File: config.mk
export PLATFORM = ihp-sg13g2
export DESIGN_NAME = vga_timing_controller
export DESIGN_NICKNAME = d
export VERILOG_FILES = /design/src/rtl/vga_timing_pkg.sv /design/src/rtl/vga_axis_timer.sv /design/src/rtl/vga_timing_controller.sv
export SDC_FILE = /design/constraint.sdc
export NUM_CORES = 1
export LEC_CHECK = 0
export ABC_AREA = 1
export ABC_CLOCK_PERIOD_IN_PS = 3300
export BUFFER_PORTS_ARGS = -buffer_cell sg13g2_buf_4
export CORE_MARGIN = 22
export CORE_UTILIZATION = 38
export CTS_CLUSTER_DIAMETER = 40
export DETAILED_ROUTE_END_ITERATION = 10
export PLACE_DENSITY_LB_ADDON = 0.15
export RECOVER_POWER = 100
export SETUP_SLACK_MARGIN = 0.05
export SYNTH_ARGS = -nofsm -noshare
export SYNTH_HDL_FRONTEND = slang
export SYNTH_SLANG_ARGS = --single-unit
File: constraint.sdc
create_clock -name clock -period 3.3 [get_ports clock]
set_clock_uncertainty 0.2 [all_clocks]
set_input_delay 0.495 -clock clock [delete_from_list [all_inputs] [get_ports clock]]
set_output_delay 0.495 -clock clock [all_outputs]
set_load 0.03 [all_outputs]
File: src/rtl/vga_timing_pkg.sv
// Shared phase encodings, flag payload and 640x480@60 timing defaults for the VGA raster.
package vga_timing_pkg;

  // Counter width for both raster axes
  localparam int unsigned CNT_W     = 10;
  localparam int unsigned MAX_TOTAL = 1024;

  // 640x480@60 horizontal timing (pixels)
  localparam int unsigned H_ACTIVE_DEF = 640;
  localparam int unsigned H_FRONT_DEF  = 16;
  localparam int unsigned H_SYNC_DEF   = 96;
  localparam int unsigned H_BACK_DEF   = 48;

  // 640x480@60 vertical timing (lines)
  localparam int unsigned V_ACTIVE_DEF = 480;
  localparam int unsigned V_FRONT_DEF  = 10;
  localparam int unsigned V_SYNC_DEF   = 2;
  localparam int unsigned V_BACK_DEF   = 33;

  // Per-axis raster phase
  typedef enum logic [1:0] {
    PH_ACTIVE = 2'd0,
    PH_FRONT  = 2'd1,
    PH_SYNC   = 2'd2,
    PH_BACK   = 2'd3
  } phase_e;

  // Flags that travel through the output delay line together
  typedef struct packed {
    logic video_on;
    logic hsync;
    logic vsync;
  } vga_flags_t;

endpackage

File: src/rtl/vga_axis_timer.sv
// One raster axis: wrapping position counter plus its ACTIVE/FRONT/SYNC/BACK phase FSM.
module vga_axis_timer
  import vga_timing_pkg::*;
#(
  parameter int unsigned ACTIVE = H_ACTIVE_DEF,
  parameter int unsigned FRONT  = H_FRONT_DEF,
  parameter int unsigned SYNC   = H_SYNC_DEF,
  parameter int unsigned BACK   = H_BACK_DEF
) (
  input  logic             clock,
  input  logic             reset,
  input  logic             advance,
  output logic [CNT_W-1:0] count,
  output phase_e           phase,
  output logic             wrap
);

  localparam int unsigned TOTAL = ACTIVE + FRONT + SYNC + BACK;

  // Count values at which each phase begins
  localparam logic [CNT_W-1:0] FRONT_AT = CNT_W'(ACTIVE);
  localparam logic [CNT_W-1:0] SYNC_AT  = CNT_W'(ACTIVE + FRONT);
  localparam logic [CNT_W-1:0] BACK_AT  = CNT_W'(ACTIVE + FRONT + SYNC);
  localparam logic [CNT_W-1:0] LAST     = CNT_W'(TOTAL - 1);

  // Reject timings that do not fit the 10-bit counter
  if (TOTAL > MAX_TOTAL) begin : g_total_check
    $error("vga_axis_timer: total period exceeds counter range");
  end

  logic [CNT_W-1:0] count_q, count_d;
  phase_e           phase_q, phase_d;

  // State registers
  always_ff @(posedge clock) begin
    if (reset) begin
      count_q <= '0;
      phase_q <= PH_ACTIVE;
    end else begin
      count_q <= count_d;
      phase_q <= phase_d;
    end
  end

  // Next count and phase; the phase changes on the same advance that reaches its boundary
  always_comb begin
    count_d = count_q;
    phase_d = phase_q;
    if (advance) begin
      if (count_q == LAST) begin
        count_d = '0;
        phase_d = PH_ACTIVE;
      end else begin
        count_d = count_q + 1'b1;
        unique case (phase_q)
          PH_ACTIVE: if (count_d == FRONT_AT) phase_d = PH_FRONT;
          PH_FRONT:  if (count_d == SYNC_AT)  phase_d = PH_SYNC;
          PH_SYNC:   if (count_d == BACK_AT)  phase_d = PH_BACK;
          PH_BACK:   phase_d = PH_BACK;
          default:   phase_d = PH_ACTIVE;
        endcase
      end
    end
  end

  assign count = count_q;
  assign phase = phase_q;
  // Wrap is the advance that returns the count to zero; it chains the next axis
  assign wrap  = advance && (count_q == LAST);

endmodule

File: src/rtl/vga_timing_controller.sv
// VGA raster timing: pixel prescaler, h/v axis timers, tick-aligned strobes and
// a flag delay line matching the registered colour output stage.
module vga_timing_controller
  import vga_timing_pkg::*;
#(
  parameter int unsigned H_ACTIVE   = H_ACTIVE_DEF,
  parameter int unsigned H_FRONT    = H_FRONT_DEF,
  parameter int unsigned H_SYNC     = H_SYNC_DEF,
  parameter int unsigned H_BACK     = H_BACK_DEF,
  parameter int unsigned V_ACTIVE   = V_ACTIVE_DEF,
  parameter int unsigned V_FRONT    = V_FRONT_DEF,
  parameter int unsigned V_SYNC     = V_SYNC_DEF,
  parameter int unsigned V_BACK     = V_BACK_DEF,
  parameter int unsigned CLK_DIV    = 2,
  parameter bit          SYNC_POL   = 1'b0,
  parameter int unsigned PIPE_DELAY = 1
) (
  input  logic             clock,
  input  logic             reset,
  input  logic             enable,
  output logic             pixel_tick,
  output logic [CNT_W-1:0] pixel_x,
  output logic [CNT_W-1:0] pixel_y,
  output logic             line_start,
  output logic             frame_start,
  output logic             video_on,
  output logic             hsync,
  output logic             vsync
);

  localparam int unsigned      DIV_W    = (CLK_DIV > 1) ? $clog2(CLK_DIV) : 1;
  localparam logic [DIV_W-1:0] DIV_LAST = DIV_W'(CLK_DIV - 1);

  localparam vga_flags_t FLAGS_IDLE = '{video_on: 1'b0, hsync: !SYNC_POL, vsync: !SYNC_POL};

  // A zero divider has no meaningful pixel rate
  if (CLK_DIV == 0) begin : g_div_check
    $error("vga_timing_controller: CLK_DIV must be at least 1");
  end

  logic [DIV_W-1:0] div_q, div_d;
  logic             pixel_tick_q, pixel_tick_d;
  logic             line_start_q, line_start_d;
  logic             frame_start_q, frame_start_d;

  logic [CNT_W-1:0] h_count, v_count;
  phase_e           h_phase, v_phase;
  logic             h_wrap, v_wrap;
  logic             h_zero_next, v_zero_next;
  logic             div_last;

  vga_flags_t flags_raw, flags_out;

  // Horizontal axis steps once per pixel. A tick already on the output always
  // commits its pixel step, so dropping enable during a tick cycle loses no pixel.
  vga_axis_timer #(
    .ACTIVE (H_ACTIVE),
    .FRONT  (H_FRONT),
    .SYNC   (H_SYNC),
    .BACK   (H_BACK)
  ) u_h_timer (
    .clock   (clock),
    .reset   (reset),
    .advance (pixel_tick_q),
    .count   (h_count),
    .phase   (h_phase),
    .wrap    (h_wrap)
  );

  // Vertical axis steps once per line
  vga_axis_timer #(
    .ACTIVE (V_ACTIVE),
    .FRONT  (V_FRONT),
    .SYNC   (V_SYNC),
    .BACK   (V_BACK)
  ) u_v_timer (
    .clock   (clock),
    .reset   (reset),
    .advance (h_wrap),
    .count   (v_count),
    .phase   (v_phase),
    .wrap    (v_wrap)
  );

  assign div_last = (div_q == DIV_LAST);

  // Position the counters will hold after this clock, used to qualify the strobes
  assign h_zero_next = pixel_tick_q ? h_wrap : (h_count == '0);
  assign v_zero_next = h_wrap ? v_wrap : (v_count == '0);

  // Prescaler and strobe registers
  always_ff @(posedge clock) begin
    if (reset) begin
      div_q         <= '0;
      pixel_tick_q  <= 1'b0;
      line_start_q  <= 1'b0;
      frame_start_q <= 1'b0;
    end else begin
      div_q         <= div_d;
      pixel_tick_q  <= pixel_tick_d;
      line_start_q  <= line_start_d;
      frame_start_q <= frame_start_d;
    end
  end

  // Prescaler next state; strobes are only raised together with a tick
  always_comb begin
    div_d         = div_q;
    pixel_tick_d  = 1'b0;
    line_start_d  = 1'b0;
    frame_start_d = 1'b0;
    if (enable) begin
      div_d         = div_last ? '0 : div_q + 1'b1;
      pixel_tick_d  = div_last;
      line_start_d  = div_last && h_zero_next;
      frame_start_d = div_last && h_zero_next && v_zero_next;
    end
  end

  // Undelayed flags, aligned with pixel_x/pixel_y
  always_comb begin
    flags_raw          = FLAGS_IDLE;
    flags_raw.video_on = (h_phase == PH_ACTIVE) && (v_phase == PH_ACTIVE);
    flags_raw.hsync    = (h_phase == PH_SYNC) ? SYNC_POL : !SYNC_POL;
    flags_raw.vsync    = (v_phase == PH_SYNC) ? SYNC_POL : !SYNC_POL;
  end

  // Flag delay line, stepped every enabled clock to match the colour register stage
  if (PIPE_DELAY == 0) begin : g_no_pipe
    assign flags_out = flags_raw;
  end else begin : g_pipe
    vga_flags_t pipe_q [PIPE_DELAY];

    // Shift register holding the last PIPE_DELAY flag samples
    always_ff @(posedge clock) begin
      if (reset) begin
        for (int i = 0; i < PIPE_DELAY; i++) pipe_q[i] <= FLAGS_IDLE;
      end else if (enable) begin
        pipe_q[0] <= flags_raw;
        for (int i = 1; i < PIPE_DELAY; i++) pipe_q[i] <= pipe_q[i-1];
      end
    end

    assign flags_out = pipe_q[PIPE_DELAY-1];
  end

  assign pixel_tick  = pixel_tick_q;
  assign line_start  = line_start_q;
  assign frame_start = frame_start_q;
  assign pixel_x     = h_count;
  assign pixel_y     = v_count;
  assign video_on    = flags_out.video_on;
  assign hsync       = flags_out.hsync;
  assign vsync       = flags_out.vsync;

endmodule

File: ihp-sg13g2_excerpts/config.mk
# Excerpt of ihp-sg13g2/config.mk
# A value set with ?= is a default, which the design's own settings replace.
export DONT_USE_CELLS += \
sg13g2_lgcp_1 \
sg13g2_sighold \
sg13g2_slgcp_1 \
sg13g2_dfrbp_2
export CORE_MARGIN ?= 17.5
export PLACE_DENSITY ?= 0.65
export MIN_ROUTING_LAYER    ?= Metal2
export MAX_ROUTING_LAYER    ?= Metal5
File: ihp-sg13g2_excerpts/tech.lef
# Excerpt of ihp-sg13g2/lef/sg13g2_tech.lef
LAYER Metal2
  TYPE ROUTING ;
  DIRECTION VERTICAL ;
  PITCH 0.48 ;
  WIDTH 0.20 ;
END Metal2
LAYER Metal3
  TYPE ROUTING ;
  DIRECTION HORIZONTAL ;
  PITCH 0.42 ;
  WIDTH 0.20 ;
END Metal3
LAYER Metal4
  TYPE ROUTING ;
  DIRECTION VERTICAL ;
  PITCH 0.48 ;
  WIDTH 0.20 ;
END Metal4
LAYER Metal5
  TYPE ROUTING ;
  DIRECTION HORIZONTAL ;
  PITCH 0.42 ;
  WIDTH 0.20 ;
END Metal5
# Excerpt of ihp-sg13g2/lef/sg13g2_stdcell.lef
SITE CoreSite
  CLASS CORE ;
  SIZE 0.48 BY 3.78 ;
END CoreSite
File: ihp-sg13g2_excerpts/setRC.tcl
# Excerpt of ihp-sg13g2/setRC.tcl
# kohm/um and pF/um, for estimates until the routed wires are extracted.
set_layer_rc -layer Metal2 -resistance 2.53519E-03 -capacitance 1.69121E-04
set_layer_rc -layer Metal3 -resistance 1.54329E-03 -capacitance 1.82832E-04
set_layer_rc -layer Metal4 -resistance 6.31424E-04 -capacitance 1.66454E-04
set_layer_rc -layer Metal5 -resistance 6.84051E-04 -capacitance 8.57431E-05
set_wire_rc -signal -resistance 2.07259E-03 -capacitance 1.73072E-04
set_wire_rc -clock -resistance 2.48603E-03 -capacitance 1.44812E-04
File: ihp-sg13g2_excerpts/cells.lib
/* Excerpt of the cell library that the flow read, with its values unchanged. Cells: for some kinds
   of gate, the type with the most instances after synthesis of the first run. Some cells of the
   worst setup path after layout of the first run are included. Some of that path's arcs have their
   delay table, in full. Further tables are examples, with their first few index points only.
   Everything else is left out. */
/* ihp-sg13g2/lib/sg13g2_stdcell_typ_1p20V_25C.lib */
library (sg13g2_stdcell_typ_1p20V_25C) {
  delay_model : table_lookup;
  capacitive_load_unit (1,pf);
  leakage_power_unit : "1pW";
  time_unit : "1ns";
  voltage_unit : "1V";
  input_threshold_pct_fall : 50;
  input_threshold_pct_rise : 50;
  nom_temperature : 25;
  nom_voltage : 1.2;
  output_threshold_pct_fall : 50;
  output_threshold_pct_rise : 50;
  slew_lower_threshold_pct_fall : 20;
  slew_lower_threshold_pct_rise : 20;
  slew_upper_threshold_pct_fall : 80;
  slew_upper_threshold_pct_rise : 80;
  operating_conditions (sg13g2_stdcell_typ_1p20V_25C) {
    process : 1;
    temperature : 25;
    voltage : 1.2;
  }
  power_lut_template (POWER_7x7ds1) {
    variable_1 : input_transition_time;
    variable_2 : total_output_net_capacitance;
  }
  lu_table_template (TIMING_DELAY_7x7ds1) {
    variable_1 : input_net_transition;
    variable_2 : total_output_net_capacitance;
  }
  power_lut_template (passive_POWER_7x1ds1) {
    variable_1 : input_transition_time;
  }
  cell (sg13g2_dfrbpq_1) {
    area : 48.9888;
    cell_leakage_power : 510.516;
    pin (Q) {
      direction : "output";
      function : "IQ";
    }
    pin (CLK) {
      direction : "input";
      capacitance : 0.00276968;
      rise_capacitance : 0.00296935;
      fall_capacitance : 0.00253673;
      internal_power () {
        rise_power (passive_POWER_7x1ds1) {
          index_1 ("0.0186, 0.0966");
          values ( \
            "0.0110468, 0.0106605" \
          );
        }
      }
    }
    pin (D) {
      direction : "input";
      capacitance : 0.00141962;
      rise_capacitance : 0.00140953;
      fall_capacitance : 0.00142972;
    }
    pin (RESET_B) {
      direction : "input";
      capacitance : 0.00508666;
      rise_capacitance : 0.00509659;
      fall_capacitance : 0.00507838;
    }
    ff (IQ,IQN) {
      clear : "RESET_B'";
      clocked_on : "CLK";
      next_state : "D";
    }
  }
  cell (sg13g2_inv_1) {
    area : 5.4432;
    cell_leakage_power : 63.0032;
    pin (Y) {
      direction : "output";
      function : "!(A)";
      timing () {
        related_pin : "A";
        timing_sense : negative_unate;
        timing_type : combinational;
        cell_fall (TIMING_DELAY_7x7ds1) {
          index_1 ("0.0186, 0.0966, 0.174, 0.3294, 0.6408, 1.263, 2.5074");
          index_2 ("0.001, 0.0234, 0.039, 0.0648, 0.108, 0.18, 0.3");
          values ( \
            "0.0198838, 0.0721482, 0.106608, 0.163526, 0.258838, 0.417664, 0.68239", \
            "0.0396842, 0.11785, 0.155482, 0.21366, 0.309006, 0.467732, 0.732414", \
            "0.0504068, 0.151895, 0.196172, 0.259858, 0.357974, 0.517016, 0.781368", \
            "0.0639681, 0.20284, 0.259958, 0.33725, 0.447722, 0.613551, 0.87889", \
            "0.0825663, 0.278092, 0.355484, 0.457674, 0.59548, 0.788178, 1.07181", \
            "0.10692, 0.382434, 0.493138, 0.633677, 0.820791, 1.06594, 1.40599", \
            "0.138582, 0.518518, 0.678865, 0.883179, 1.1421, 1.4823, 1.92415" \
          );
        }
      }
    }
    pin (A) {
      direction : "input";
      capacitance : 0.00286745;
      rise_capacitance : 0.0029192;
      fall_capacitance : 0.00281571;
    }
  }
  cell (sg13g2_nand2_1) {
    area : 7.2576;
    cell_leakage_power : 81.2456;
    pin (Y) {
      direction : "output";
      function : "!(A*B)";
      internal_power () {
        related_pin : "B";
        rise_power (POWER_7x7ds1) {
          index_1 ("0.0186, 0.0966");
          index_2 ("0.001, 0.0234, 0.039");
          values ( \
            "0.00191815, 0.00206323, 0.00203896", \
            "0.00176814, 0.00192937, 0.00193448" \
          );
        }
      }
    }
    pin (A) {
      direction : "input";
      capacitance : 0.00288593;
      rise_capacitance : 0.00292764;
      fall_capacitance : 0.00284422;
    }
    pin (B) {
      direction : "input";
      capacitance : 0.00297812;
      rise_capacitance : 0.00309603;
      fall_capacitance : 0.0028602;
    }
  }
  cell (sg13g2_nand3_1) {
    area : 9.072;
    pin (Y) {
      direction : "output";
      function : "!(A*B*C)";
      timing () {
        related_pin : "C";
        timing_sense : negative_unate;
        timing_type : combinational;
        cell_fall (TIMING_DELAY_7x7ds1) {
          index_1 ("0.0186, 0.0966, 0.174, 0.3294, 0.6408, 1.263, 2.5074");
          index_2 ("0.001, 0.0234, 0.039, 0.0648, 0.108, 0.18, 0.3");
          values ( \
            "0.0571511, 0.192513, 0.285443, 0.439264, 0.696317, 1.12471, 1.839", \
            "0.0828929, 0.223763, 0.317191, 0.471129, 0.728545, 1.15743, 1.87152", \
            "0.099889, 0.250183, 0.344842, 0.499122, 0.756678, 1.18554, 1.8998", \
            "0.123249, 0.295429, 0.395541, 0.55316, 0.811579, 1.24064, 1.95658", \
            "0.153729, 0.37037, 0.482429, 0.65214, 0.919915, 1.35218, 2.06685", \
            "0.191117, 0.4857, 0.621321, 0.817591, 1.11162, 1.56554, 2.29138", \
            "0.248953, 0.650458, 0.832689, 1.07665, 1.42319, 1.93123, 2.70611" \
          );
        }
      }
    }
    pin (A) {
      direction : "input";
      capacitance : 0.00287977;
      rise_capacitance : 0.00291574;
      fall_capacitance : 0.0028438;
    }
    pin (B) {
      direction : "input";
      capacitance : 0.00300949;
      rise_capacitance : 0.00311491;
      fall_capacitance : 0.00290407;
    }
    pin (C) {
      direction : "input";
      capacitance : 0.00297917;
      rise_capacitance : 0.00310025;
      fall_capacitance : 0.00285809;
    }
  }
  cell (sg13g2_nor2_1) {
    area : 7.2576;
    pin (Y) {
      direction : "output";
      function : "!(A+B)";
      timing () {
        related_pin : "B";
        timing_sense : negative_unate;
        timing_type : combinational;
        cell_rise (TIMING_DELAY_7x7ds1) {
          index_1 ("0.0186, 0.0966, 0.174, 0.3294, 0.6408, 1.263, 2.5074");
          index_2 ("0.001, 0.0234, 0.039, 0.0648, 0.108, 0.18, 0.3");
          values ( \
            "0.0354437, 0.167884, 0.257977, 0.406183, 0.654438, 1.06774, 1.75696", \
            "0.0583183, 0.203188, 0.293381, 0.442158, 0.690831, 1.10461, 1.79402", \
            "0.0706742, 0.236449, 0.327929, 0.476635, 0.725244, 1.14, 1.82824", \
            "0.0875366, 0.294866, 0.395804, 0.54924, 0.798443, 1.21217, 1.90141", \
            "0.110238, 0.382659, 0.507416, 0.682432, 0.944948, 1.36212, 2.05097", \
            "0.139966, 0.503209, 0.664244, 0.885028, 1.19355, 1.64636, 2.34522", \
            "0.178398, 0.659607, 0.878351, 1.16965, 1.5666, 2.11326, 2.89652" \
          );
        }
      }
    }
    pin (A) {
      direction : "input";
      capacitance : 0.00304068;
      rise_capacitance : 0.00301218;
      fall_capacitance : 0.00306918;
    }
    pin (B) {
      direction : "input";
      capacitance : 0.00291906;
      rise_capacitance : 0.00299277;
      fall_capacitance : 0.00284534;
    }
  }
}
==> Cells and area after synthesis of the first run, for the excerpt's cell types <==
{ "synth_cells_by_type": {"columns": ["cell", "n", "total_area_um2"], "rows": [
  ["inv_1", 35, 190.5],
  ["nand2_1", 33, 239.5],
  ["dfrbpq_1", 31, 1518.7],
  ["nor2_1", 19, 137.9],
  ["nand3_1", 15, 136.1],
  ["types not in the excerpt (27)", 104, 1095.7],
  ["all cells", 237, 3318.4]
]} }

==> Cell delays on the worst setup path of the routed design of the first run <==
Extracted parasitics: loads include the wires, and delays are computed at the effective capacitance, not at the whole load.
{ "layout_launch": {"path_type": "register -> register", "launch_clock_arrival_ns": 0.2214} }
{ "layout_path_arcs": {"columns": ["cell", "pins", "edges", "input_wire_delay_ns", "input_slew_ns", "load_cap_pF", "cell_delay_ns"], "rows": [
  ["dfrbpq_1", "CLK to Q", "rise to fall", 0.0000, 0.0385, 0.0196, 0.2091],
  ["inv_1", "A to Y", "fall to rise", 0.0003, 0.0678, 0.0188, 0.0954],
  ["nand3_1", "C to Y", "rise to fall", 0.0002, 0.0907, 0.0096, 0.1349],
  ["nor3_1", "C to Y", "fall to rise", 0.0001, 0.1025, 0.0156, 0.2153],
  ["nand2_2", "A to Y", "rise to fall", 0.0002, 0.2284, 0.0123, 0.1053],
  ["nor2_1", "B to Y", "fall to rise", 0.0001, 0.0784, 0.0126, 0.1262],
  ["inv_1", "A to Y", "rise to fall", 0.0001, 0.1244, 0.0418, 0.1760],
  ["nor2_1", "B to Y", "fall to rise", 0.0012, 0.1438, 0.0346, 0.2884],
  ["nand4_1", "C to Y", "rise to fall", 0.0001, 0.2984, 0.0046, 0.1773],
  ["a21oi_1", "A2 to Y", "fall to rise", 0.0000, 0.1111, 0.0023, 0.0944]
]} }
{ "layout_path_end": {"arrival_time_ns": 1.8459, "required_ns": 3.2036, "slack_ns": 1.3577} }

==> results by group, run 1 <==
CTS
  • Root Buffer: buf_4
  • Total CTS buffers: 9
  • Post-CTS sizing: 0
  • Clock buffer depth: 2
  • Hold Buf Count CTS: 0
  • H-tree levels: 3
  • CTS clk-pin slew, worst paths: 0.04 ns
  • Post-CTS setup repair buffer count: 0
  • TritonCTS clock tree: done
  • CTS Sinks: 31
  • Later-pin clock latency in the skew report: roughly 0.23 ns

Global route
  • Tot GR Track Use: around 4.7%
  • GRT overflow: 0
  • Vias in the first global route: approximately 1700
  • Global-route wire length before repair: about 10000 um
  • Largest net degree at the start of global routing: 9
  • Initial antenna violation count: 0

Route
  • Via/cell ratio: between 5 and 6
  • Post-route ant nets: 0
  • First-pass DRT Iterations: 4
  • Via Count: between 1500 and 2000
  • Iter 0 DRT Violations: between 70 and 80
  • Final WL: between 6000 and 7000 um
  • Average wire per standard cell: 20.4 um
  • DR DRC count: 0

Floorplanning
  • Die Span Y: 137 um
  • Starting Density: roughly two fifths
  • Die Wd: 137 um
  • Row cnt: 24
  • Core ar.: approximately 8400 um2
  • Full die area: between 15000 and 20000 um2
  • Top Ports: 29
  • Tapcells: 0

Status
  • Status: complete, no violations

Timing
  • Setup TNS: 0 ns
  • Max-fanout violation count: 0
  • RSZ-0062 raised after global routing: no
  • Worst hold margin: 0.104 ns
  • Worst Tran Pin Value: between 0.2 and 0.3 ns
  • F_max: just over 0.5 GHz
  • Worst setup margin: 1.36 ns
  • Tmin final: 1.94 ns
  • Pins Over Slew Limit: 0
  • Endpoints failing setup: 0
  • Final hold vios: 0
  • Relative slew slack: around 88%
  • Fin crit share: 58.9%

Run
  • Max cap viols: 0

Final layout
  • Area Overhead vs Synth: 15.4%
  • Nets: slightly above 300
  • Post-layout instance area: around 3800 um2
  • Layout cell share with drive strength beyond 1: under 10%
  • Ant. Diodes: 0

Critical path
  • Crit path from: u_h_timer.count[7]
  • Setup CP Type: flip-flop to flip-flop
  • Startpoint Class: flip-flop
  • CP max FO: 8
  • Arr. time, crit path: 1.85 ns
  • Origin of the critical flop-to-flop path: u_h_timer.count[7]
  • WP data required: between 3 and 4 ns
  • CP endpoint kind: flip-flop

Place
  • GPL Wtd Cong: 0.491
  • Pre-CTS setup slack: 1.65 ns
  • PortBufs: 28
  • Post-DP Area: 3940 um2
  • Final HPWL DP: ~5000 um

Min path
  • Hold_sp: g_pipe.pipe_q[0][0]
  • Min-delay worst type: flip-flop to flip-flop

Power
  • Pwr per Cell Area: ~210 nW/um2
  • Total power: around 800 uW
  • Leak: approximately 0.3 uW
  • Peak supply drop: approximately 2.8 mV

Synth
  • Mean Syn Cell Area: 14.0 um2
  • Synth Cell Area: 3320 um2
  • Mapped Cells: ~240
  • Synth warnings: 1
  • Register area share after synthesis: between 40 and 50%
  • Synth unique cells: 32
  • Synth Register Bits: 31
-- synthesized netlist by cell type (all sizes together) --
| master | instances | area [um2] |
|---|---|---|
| o21ai | 13 | 118 |
| nor4 | 2 | 21.8 |
| and3 | 1 | 12.7 |
| nor2b | 1 | 12.7 |
| nand3 | 15 | 136 |
| a22oi | 4 | 43.4 |
| nand4 | 7 | 76.2 |
| xor2 | 1 | 14.5 |
| inv | 39 | 238 |
| dfrbpq | 31 | 1520 |
| a21o | 1 | 12.7 |
| buf | 3 | 29.0 |
| tiehi | 1 | 7.26 |
| dlygate4sd2 | 1 | 14.5 |
| nor2 | 25 | 203 |
| nor3 | 11 | 129 |
| nand2 | 41 | 327 |
| nand3b | 1 | 12.7 |
| xnor2 | 4 | 58.1 |
| nand2b | 4 | 41.7 |
| and2 | 4 | 36.3 |
| a21oi | 26 | 241 |
| a221oi | 1 | 14.5 |
-- logic make-up (layout without fill, tap and decap cells) --
| group | after synthesis | after routing | share of synthesized area, % |
|---|---|---|---|
| other | 1 | 31 | 0.219 |
| buffers and inverters | 43 | 83 | 8.47 |
| DFF | 31 | 31 | 45.8 |
| AOI/OAI and AO/OA | 45 | 45 | 13.0 |
| xor gates and xnor gates | 5 | 5 | 2.19 |
| and+or+nand+nor | 112 | 112 | 30.4 |
-- placed cells by master, fill, tap and decap left out, types with 2 or more instances in the layout --
cell type	instances
nand3_1	15
o21ai_1	13
nand2b_1	3
buf_1	33
inv_1	38
a22oi_1	4
nand2_2	5
dfrbpq_1	31
nor3_2	2
and2_1	4
nand4_1	7
nor2_1	24
nor4_1	2
tiehi	31
nor3_1	9
a21oi_1	25
nand2_1	36
xnor2_1	4
buf_4	9
-- worst max-delay path, stage by stage (launching register included) --
cell,delay [ns]
dfrbpq_1,0.21
inv_1,0.10
nand3_1,0.13
nor3_1,0.22
nand2_2,0.11
nor2_1,0.13
inv_1,0.18
nor2_1,0.29
nand4_1,0.18
a21oi_1,0.09
-- sequential cells by signal, indices dropped and copies added (netlist names) --
signal,flops
u_h_timer.count,10
u_v_timer.count,10
g_pipe.pipe_q,3
u_h_timer.phase,2
u_v_timer.phase,2
div_last,1
frame_start,1
line_start,1
pixel_tick,1
-- through the flow --
step | instances | util [%]
4_1_cts | 307 | 48.3
2_1_floorplan | 267 | -
6_report | 307 | 45.3
5_1_grt | 307 | 45.3
3_3_place_gp | 297 | 46.7
3_5_place_dp | 297 | 46.7
-- area by class of cell --
cell class	instances	area, um2
flip-flops and latches	31	1520
tie cells	31	225
inverters	39	227
repair buffers	34	254
clock inverters	1	5.44
multi-input cells	162	1470
fillers	552	4620
clock buffers	9	131
-- power by group --
part	internal, uW	switching, uW
registers	527	6.97
logic	18.0	45.4
clock network	100	92.6
total	646	145
-- per-layer routing --
layer	routed length [um]	share of wire, %	track usage, %	vias up
Metal1	-	-	-	914
Metal2	3130	50	11.1	725
Metal3	3020	48	8.14	21
Metal4	119	1.9	0	0
Metal5	0	0	0	-
-- path summary, 6_finish.rpt --
kind	end	slack [ns]	depth (start not counted)
max	u_v_timer.phase[1]	1.36	9
min	g_pipe.pipe_q[0][0]	0.10	2
max reg2reg	u_v_timer.phase[1]	1.36	9
min reg2reg	g_pipe.pipe_q[0][0]	0.10	2
No activity file was read; power rests on OpenSTA's default activity.
==> inputs of run 2 (changes only) <==
Settings changed: ABC_CLOCK_PERIOD_IN_PS 3300 to 1600.
Clock period 3.3 ns to 1.6 ns, I/O delays scaled along.
==> results by group, run 2 (synthesis results as in run 1) <==
Timing
  • Max-fanout violation count: 0 (unchanged)
  • Pins Over Slew Limit: 0 (unchanged)
  • Endpoints failing setup: 0 (unchanged)
  • Final hold vios: 0 (unchanged)
  • Tmin final: 1.51 ns (-0.437 ns)
  • RSZ-0062 raised after global routing: yes
  • Fin crit share: 94.1% (+35 points)
  • F_max: 0.664 GHz (+29%)
  • Worst hold margin: 0.0836 ns (-0.0204 ns)
  • Relative slew slack: 90.8% (+2.7 points)
  • Worst Tran Pin Value: 0.230 ns (-0.0687 ns)

Power
  • Leak: 0.270 uW (-8.2%)
  • Pwr per Cell Area: 399 nW/um2 (+93%)
  • Peak supply drop: 4.38 mV (+58%)

Critical path
  • Origin of the critical flop-to-flop path: u_h_timer.count[1]
  • Worst R2R End: u_h_timer.phase[0]
  • R2r setup slk: 0.09 ns (-1.26 ns)
  • Setup CP Type: flip-flop to flip-flop
  • FF-to-FF path depth: 15 (+6)
  • Arr. time, crit path: 1.41 ns (-0.44 ns)
  • WP data required: 1.50 ns (-1.70 ns)
  • CP max-delay cell: dfrbpq_2
  • Crit-path most repeated cell: nand2_2
  • Crit path from: u_h_timer.count[1]
  • Startpoint Class: flip-flop
  • Max incr delay on CP: 0.20 ns (-0.09 ns)
  • CP max FO: 4 (-4)
  • Cell chain of the critical path: nand2_2 > nor2_2 > nand3_1 > buf_4 > buf_1 > nand2_1 > nand2_1 > nand2_1 > nand2b_2 > nor2b_2 > nand2_2 > nand2_2 > nand2_2 > nand3_1 > a21oi_1
  • CP endpoint kind: flip-flop

Min path
  • Worst Hold End: g_pipe.pipe_q[0][1]
  • Hold path depth: 4 (+2)
  • Min-delay worst type: input pin to flip-flop
  • Hold_sp: enable

CTS
  • CTS clk-pin slew, worst paths: 0.04 ns (about the same)
  • Total CTS buffers: 9 (unchanged)
  • Clock buffer depth: 2 (unchanged)
  • Later-pin clock latency in the skew report: 0.23 ns (about the same)
  • H-tree levels: 3 (unchanged)
  • Root Buffer: buf_4
  • TritonCTS clock tree: done
  • CTS Sinks: 31 (unchanged)

Floorplanning
  • Row cnt: 24 (unchanged)
  • Top Ports: 29 (unchanged)
  • Full die area: 18900 um2 (unchanged)
  • Die Span Y: 137 um (unchanged)
  • Tapcells: 0 (unchanged)
  • Die Wd: 137 um (unchanged)
  • Starting Density: 39.3% (unchanged)
  • Core ar.: 8450 um2 (unchanged)

Place
  • PortBufs: 28 (unchanged)
  • GPL Wtd Cong: 0.498 (+1.5%)
  • Final HPWL DP: 5120 um (+1.9%)

Route
  • DR DRC count: 0 (unchanged)
  • First-pass DRT Iterations: 4 (unchanged)
  • Post-route ant nets: 0 (unchanged)
  • Final WL: 6720 um (+7.2%)
  • Average wire per standard cell: 19.8 um (-2.9%)
  • Via Count: 1771 (+6.7%)
  • Iter 0 DRT Violations: 88 (+16%)
  • Via/cell ratio: 5.22 (-3.4%)

Global route
  • Vias in the first global route: 1791 (+3.9%)
  • Global-route wire length before repair: 10600 um (+5.2%)
  • Tot GR Track Use: 4.99% (+0.26 points)
  • GRT overflow: 0 (unchanged)
  • Largest net degree at the start of global routing: 9 (unchanged)
  • Initial antenna violation count: 0 (unchanged)

Final layout
  • Most common cell after layout, fill and taps aside: buf_1
  • Nets: 339 (+9.0%)
  • Ant. Diodes: 0 (unchanged)
  • Post-Route Utilization: 49.8% (+4.5 points)
  • Fill cell count: 560 (+1.4%)
  • Most frequent cells in the layout: buf_1, inv_1, tiehi
  • Area Overhead vs Synth: 26.9%
  • Layout cell share with drive strength beyond 1: 16.5% (+9.4 points)

Run
  • Max cap viols: 0 (unchanged)

Status
  • Status: complete, no violations
run 2: area by class of cell:
cell class	count	area (um2)	share of cell area (%)
clock buffers	13	160	3.79
clock inverters	1	5.44	0.129
multi-input cells	162	1540	36.6
inverters	39	238	5.64
repair buffers	62	512	12.1
flip-flops and latches	31	1530	36.3
tie cells	31	225	5.34
run 2: through the flow:
step	TNS, ns	power (uW)	instances	worst slack (ns)	cell area (um2)
floorplan	0	1220	267	0.0547	3540
finish	0	1680	339	0.0945	4210
CTS	0	1710	322	0.0964	4220
detailed placement	0	1280	306	0.0438	4020
global route	-0.0422	1760	339	-0.0229	4210
global placement	0	1270	306	0.0785	4020
run 2: worst max-delay path: cells and delay by family, from the launching register on:
family | cells | cell delay (ns)
flops | 1 | 0.20
simple gates | 12 | 0.72
compound gates | 1 | 0.08
buf+inv | 2 | 0.18
run 2: per-layer routing:
layer / track usage (%) / routed length, um / up-vias
Metal4: 0 / 89 / 0
Metal1: - / - / 973
Metal3: 7.94 / 3010 / 23
Metal2: 12.6 / 3620 / 775
Metal5: 0 / 0 / -
run 2: what timing repair did:
| item | CTS | global route |
|---|---|---|
| pin swaps | 0 | 12 |
| setup buffers | 1 | 17 |
| endpoints found under the setup margin | 2 | 5 |
| hold buffers | 1 | 0 |
| resized for setup | 0 | 13 |
| endpoints found under the hold margin | 1 | 0 |
run 2: power breakdown:
group	switching (uW)	internal, uW	total (uW)
sequential	15.2	1090	1100
combinational	103	45.7	148
clock	194	235	429
total	312	1370	1680
run 2: how the worst max path moves through the flow:
| stage | to | slack, ns | cells after the start |
|---|---|---|---|
| floorplan | u_v_timer.phase[0] | 0.05 | 13 |
| global placement | u_h_timer.phase[1] | 0.08 | 12 |
| detailed placement | u_h_timer.phase[0] | 0.04 | 13 |
| CTS | u_v_timer.phase[0] | 0.1 | 13 |
| global route | u_h_timer.phase[0] | -0.02 | 13 |
| finish | u_h_timer.phase[0] | 0.09 | 15 |
